===== config.mk =====
export PLATFORM = ihp-sg13g2
export DESIGN_NAME = turn_timer_multi
export DESIGN_NICKNAME = d
export VERILOG_FILES = /design/src/rtl/turn_timer_pkg.sv /design/src/rtl/second_prescaler.sv /design/src/rtl/turn_timer_multi.sv
export SDC_FILE = /design/constraint.sdc
export NUM_CORES = 1
export LEC_CHECK = 0
export ABC_AREA = 1
export BUFFER_PORTS_ARGS = -buffer_cell sg13g2_buf_2
export CORE_MARGIN = 20
export CORE_UTILIZATION = 40
export DETAILED_ROUTE_END_ITERATION = 6
export PLACE_DENSITY = 0.63
export SLEW_MARGIN = 20
export SYNTH_ARGS = -nofsm -noshare
export SYNTH_HDL_FRONTEND = slang
export SYNTH_SLANG_ARGS = --single-unit
export TNS_END_PERCENT = 1

===== constraint.sdc =====
create_clock -name clk -period 1.3 [get_ports clk]
set_input_delay 0.195 -clock clk [delete_from_list [all_inputs] [get_ports clk]]
set_output_delay 0.195 -clock clk [all_outputs]
set_load 0.02 [all_outputs]

===== src/rtl/turn_timer_pkg.sv =====
// Shared types and width helpers for the multi-player turn timer.
package turn_timer_pkg;

    typedef enum logic [1:0] {
        IDLE    = 2'd0,
        RUNNING = 2'd1,
        EXPIRED = 2'd2
    } turn_state_t;

    localparam int STATE_W = $bits(turn_state_t);

    // Counter width for n distinct values, never narrower than one bit.
    function automatic int min_width(input int n);
        return (n <= 1) ? 1 : $clog2(n);
    endfunction

endpackage


===== src/rtl/second_prescaler.sv =====
// Divides the clock down to a one-cycle sec_tick every CLK_FREQ enabled cycles.
module second_prescaler
    import turn_timer_pkg::*;
#(
    parameter int CLK_FREQ = 50_000_000
) (
    input  logic clk,
    input  logic rst,
    input  logic enable,
    input  logic clear,
    output logic sec_tick
);

    localparam int                CNT_W = min_width(CLK_FREQ);
    localparam logic [CNT_W-1:0] LAST  = CNT_W'(CLK_FREQ - 1);

    logic [CNT_W-1:0] count;

    // A clear always wins, so a reload edge never doubles as a tick.
    assign sec_tick = enable && !clear && (count == LAST);

    // NOTE: sequential state uses non-blocking assignments so every register samples pre-edge values.
    always_ff @(posedge clk) begin
        if (rst) begin
            count <= '0;
        end else if (clear) begin
            count <= '0;
        end else if (enable) begin
            count <= (count == LAST) ? '0 : count + 1'b1;
        end
    end

endmodule


===== src/rtl/turn_timer_multi.sv =====
// Multi-player turn timer: seconds countdown, low-time warning, player rotation.
// Define TURN_TIMER_AUTO_ADVANCE_EN to rotate players on expiry instead of parking in EXPIRED.
module turn_timer_multi
    import turn_timer_pkg::*;
#(
    parameter  int CLK_FREQ     = 50_000_000,
    parameter  int TURN_SECONDS = 10,
    parameter  int NUM_PLAYERS  = 2,
    parameter  int WARN_SECONDS = 3,
    localparam int SEC_W        = $clog2(TURN_SECONDS + 1),
    localparam int PLAYER_W     = $clog2(NUM_PLAYERS)
) (
    input  logic                clk,
    input  logic                rst,
    input  logic                enable,
    input  logic                reset_timer,
    input  logic                turn_done,
    output logic                timeout,
    output logic                expired,
    output logic                warning,
    output logic [SEC_W-1:0]    seconds_left,
    output logic [PLAYER_W-1:0] current_player
);

    localparam logic [SEC_W-1:0]    SEC_FULL    = SEC_W'(TURN_SECONDS);
    localparam logic [PLAYER_W-1:0] LAST_PLAYER = PLAYER_W'(NUM_PLAYERS - 1);

    turn_state_t         state;
    logic                run_en;
    logic                advance;
    logic                presc_clear;
    logic                sec_tick;
    logic [PLAYER_W-1:0] next_player;

    function automatic logic warn_at(input logic [SEC_W-1:0] s);
        return (s <= SEC_W'(WARN_SECONDS)) && (s != '0);
    endfunction

    assign run_en      = (state == RUNNING) && enable;
    assign advance     = turn_done && (run_en || (state == EXPIRED));
    assign presc_clear = reset_timer || advance || (state != RUNNING);
    assign next_player = (current_player == LAST_PLAYER) ? '0 : current_player + 1'b1;

    second_prescaler #(
        .CLK_FREQ (CLK_FREQ)
    ) u_prescaler (
        .clk      (clk),
        .rst      (rst),
        .enable   (run_en),
        .clear    (presc_clear),
        .sec_tick (sec_tick)
    );

    // Branch order encodes event priority: reset_timer, then turn_done, then the tick.
    always_ff @(posedge clk) begin
        if (rst) begin
            state          <= IDLE;
            seconds_left   <= SEC_FULL;
            current_player <= '0;
            timeout        <= 1'b0;
            expired        <= 1'b0;
            warning        <= 1'b0;
        end else begin
            timeout <= 1'b0;
            if (reset_timer) begin
                seconds_left <= SEC_FULL;
                expired      <= 1'b0;
                state        <= enable ? RUNNING : IDLE;
                warning      <= enable && warn_at(SEC_FULL);
            end else if (advance) begin
                current_player <= next_player;
                seconds_left   <= SEC_FULL;
                expired        <= 1'b0;
                state          <= RUNNING;
                warning        <= warn_at(SEC_FULL);
            end else if (sec_tick) begin
                if (seconds_left == SEC_W'(1)) begin
                    timeout <= 1'b1;
`ifdef TURN_TIMER_AUTO_ADVANCE_EN
                    current_player <= next_player;
                    seconds_left   <= SEC_FULL;
                    warning        <= warn_at(SEC_FULL);
`else
                    seconds_left <= '0;
                    state        <= EXPIRED;
                    expired      <= 1'b1;
                    warning      <= 1'b0;
`endif
                end else begin
                    seconds_left <= seconds_left - 1'b1;
                    warning      <= warn_at(seconds_left - 1'b1);
                end
            end else if ((state == IDLE) && enable) begin
                state   <= RUNNING;
                warning <= warn_at(seconds_left);
            end
        end
    end

endmodule


==> impl_metrics.csv <==
group,metric,value,unit
sta,rsz0062_at_grt,"true",
yosys,ys_top_cells_by_area,"dfrbpq_1, nor2_1, nor3_2",
yosys,synth_simple_gate_area_frac,0.3864,
route,firstDrtPassIters,4,
clocking,clk_path_buf_depth,2,
place,portBuffers,12,
sta,finalSetupTns,0,ns
route,metal4_length,119,um
route,drt-total-wl,5739,um
yosys,syn_area_per_cell,14.88,sq um
floorplanning,ios,13,
sta,finalSetupViolCount,0,
power_and_ir_drop,p_sw_frac,0.1483,
outcome,status,"finished clean",
yosys,synth_top_flop_cell,"dfrbpq_1",
clocking,cts-root-buf,"buf_4",
global_routing,grt.overflow.total,0,
place,dpl.cell_count,304,
floorplanning,coreArea,8578,sq um
clocking,h-tree-depth,3,
finish,fin_area,4345,sq um
place,placed_cell_area,4075,sq um
worst_setup_path,critPathMaxFanout,4,
yosys,synth_common_cells,"dfrbpq_1, nor2_1, inv_1",
clocking,cts_sinks,36,
floorplanning,die-area,18200,sq um
place,dpl.hpwl,4509,um
yosys,synth_mux_area_frac,0,
worst_setup_path,critPathLaunchType,"flop",
sta,fin_skew,0.006684,ns
floorplanning,fp.dieW,134.9,um
run,drv_cap,0,
power_and_ir_drop,p_clk_frac,0.252,
sta,drv_fanout,0,
yosys,ys_types,26,
sta,min_period,1.241,ns
yosys,synth_top_area_cell,"dfrbpq_1",
route,drtIter0Drc,61,
finish,n_fill_cell,538,
power_and_ir_drop,vdd_drop_max,5.340,mV
floorplanning,start_util,0.4198,
route,metal2Wirelength,3172,um
power_and_ir_drop,leakage,271.4,nW
power_and_ir_drop,p_per_area,479.6,nW/um^2
global_routing,antenna_found_initial,0,
yosys,synth_xor_area_frac,0.01209,
yosys,yosysTopAreaCellShare,0.4897,
clocking,ctsHoldBuffers,0,
yosys,synthCells,242,
route,drc,0,
worst_setup_path,cp_slowest_cell,"nand3_1",
worst_setup_path,cp-end-kind,"flop",
worst_setup_path,required,1.40,ns
place,gp_congestion,0.4686,
sta,fmax,0.8060,GHz
sta,fin_crit_sh,0.9544,
route,wl_per_cell,17.60,um
worst_setup_path,ff2ff_path_depth,8,
worst_setup_path,critPathKind,"flop to flop",
finish,nets,329,
power_and_ir_drop,power_report.internal_total,0.001775,W
floorplanning,num_rows,24,
sta,worstMarginPinSlew,0.2411,ns
global_routing,grt_max_degree,9,
worst_hold_path,worstHoldPathCells,4,
yosys,ys.warnings.count,1,
worst_setup_path,cp.arrival,1.34,ns
clocking,cts_tree,"done",
clocking,clkLatencyLatePin,0.23,ns
route,wl_metal3,2447,um
global_routing,grt_pass1_vias,1706,
sta,finalHoldViolCount,0,
global_routing,grt_use_total,0.04831,
floorplanning,taps,0,
worst_hold_path,worstHoldPathType,"input port to flop",
power_and_ir_drop,pwr-share-comb,0.030,
finish,area_growth,20.65,%
worst_setup_path,cp_slowest_stage_delay,0.22,ns
finish,drive_gt1_frac,0.2515,
yosys,synth_comb_area_leader,"simple AND/OR/NAND/NOR gates",
power_and_ir_drop,p_switching,0.0003091,W
yosys,ys_ff_latch,36,
global_routing,grt_pass1_wl,9583,um
finish,stdcell_count,326,
power_and_ir_drop,p_seq_frac,0.718,
worst_setup_path,crit_top_cell,"nand3_1",
yosys,synthesis.area,3602,sq um
clocking,clkTransAtPathRegs,0.04,ns
sta,final_max_slew_viol_count,0,
finish,finalCoreUtilization,0.5066,
route,ant_nets,0,
route,drt-vias-per-instance,5.043,
finish,antenna_cells,0,
yosys,ys_seq_area_frac,0.4897,
floorplanning,die_h,134.9,um
worst_setup_path,path_cells,"nand2_2 > nor2_2 > nand3_1 > nor3_2 > nand3_1 > nor2b_1 > nand2_1 > a21oi_1",
clocking,numCtsBuffers,9,
yosys,synth_compound_area_frac,0.04635,
route,vias,1644,
sta,relSlewSlack,0.9038,
worst max-delay path: cells and delay by family (launching register included):
kind,cells,cell delay (ns)
AOI/OAI and AO/OA,1,0.07
and+or+nand+nor,7,0.84
DFF,1,0.21
cells by family after synthesis:
| logic type | count (synthesis) |
|---|---|
| AOI/OAI and AO/OA | 18 |
| buffers and inverters | 37 |
| DFF | 36 |
| xor gates and xnor gates | 3 |
| other | 1 |
| and+or+nand+nor | 147 |
through the flow:
step                      total power, W  worst slack (ns)  hold slack [ns]
final                           0.002084           0.05925           0.1951
after global routing            0.002159          -0.01150           0.1828
after CTS                       0.002100           0.06293           0.1823
after detailed placement        0.001573          -0.05781           0.2880
after global placement          0.001573          -0.03625           0.2752
after floorplan                 0.001555            0.1751           0.2851
registers in the layout, indices dropped and copies added (netlist names):
signal,flops
expired,1
warning,1
seconds_left,4
timeout,1
u_prescaler.count,26
state,2
current_player,1
area by class of cell:
type	count	area [sq um]	area share
clock buffer	9	130.6	0.03006
clock inverter	4	21.77	0.005010
inverter	35	196.0	0.04509
multi-input combinational	168	1635	0.3762
sequential	36	1776	0.4088
tie	36	261.3	0.06013
timing repair buffer	38	324.8	0.07474
final timing paths:
check	from	to	slack [ns]
max	u_prescaler.count[17]	warning	0.06
min	rst	state[0]	0.20
max reg2reg	u_prescaler.count[17]	warning	0.06
min reg2reg	current_player	current_player	0.29
cell usage in the layout, fill, tap and decap left out, types with 2 or more instances in the layout:
cell type / instances
nand2b_1: 3
buf_4: 10
a21oi_1: 10
nand2_1: 18
nand4_1: 4
inv_1: 36
tiehi: 36
buf_1: 22
and2_1: 3
nor2_1: 32
nand2_2: 14
nor2b_1: 4
nor2_2: 15
dfrbpq_2: 7
nor2b_2: 4
dfrbpq_1: 29
nor3_2: 13
nor3_1: 19
buf_2: 14
o21ai_1: 7
nand3_1: 15
xnor2_1: 2
inv_2: 3
repair_timing:
item | 4_1_cts | 5_1_grt
hold endpoints to repair | 0 | 0
setup buffers | 1 | 8
setup endpoints to repair | 1 | 25
gates resized for setup | 0 | 16
pin swaps | 1 | 6
power groups by stage:
stage | sequential, W | combinational (W) | clock [W]
after floorplan | 0.00151 | 0.0000416 | 0
after global placement | 0.00151 | 0.0000602 | 0
after detailed placement | 0.00151 | 0.0000605 | 0
after CTS | 0.00149 | 0.0000607 | 0.000545
after global routing | 0.00149 | 0.0000723 | 0.000592
final | 0.00150 | 0.0000634 | 0.000524
routing by layer:
metal | track usage | part of all wire
Metal2 | 0.1199 | 0.55
Metal3 | 0.07836 | 0.43
Metal4 | 0 | 0.021
Metal5 | 0 | 0
Power figures use the tool's default switching activity.
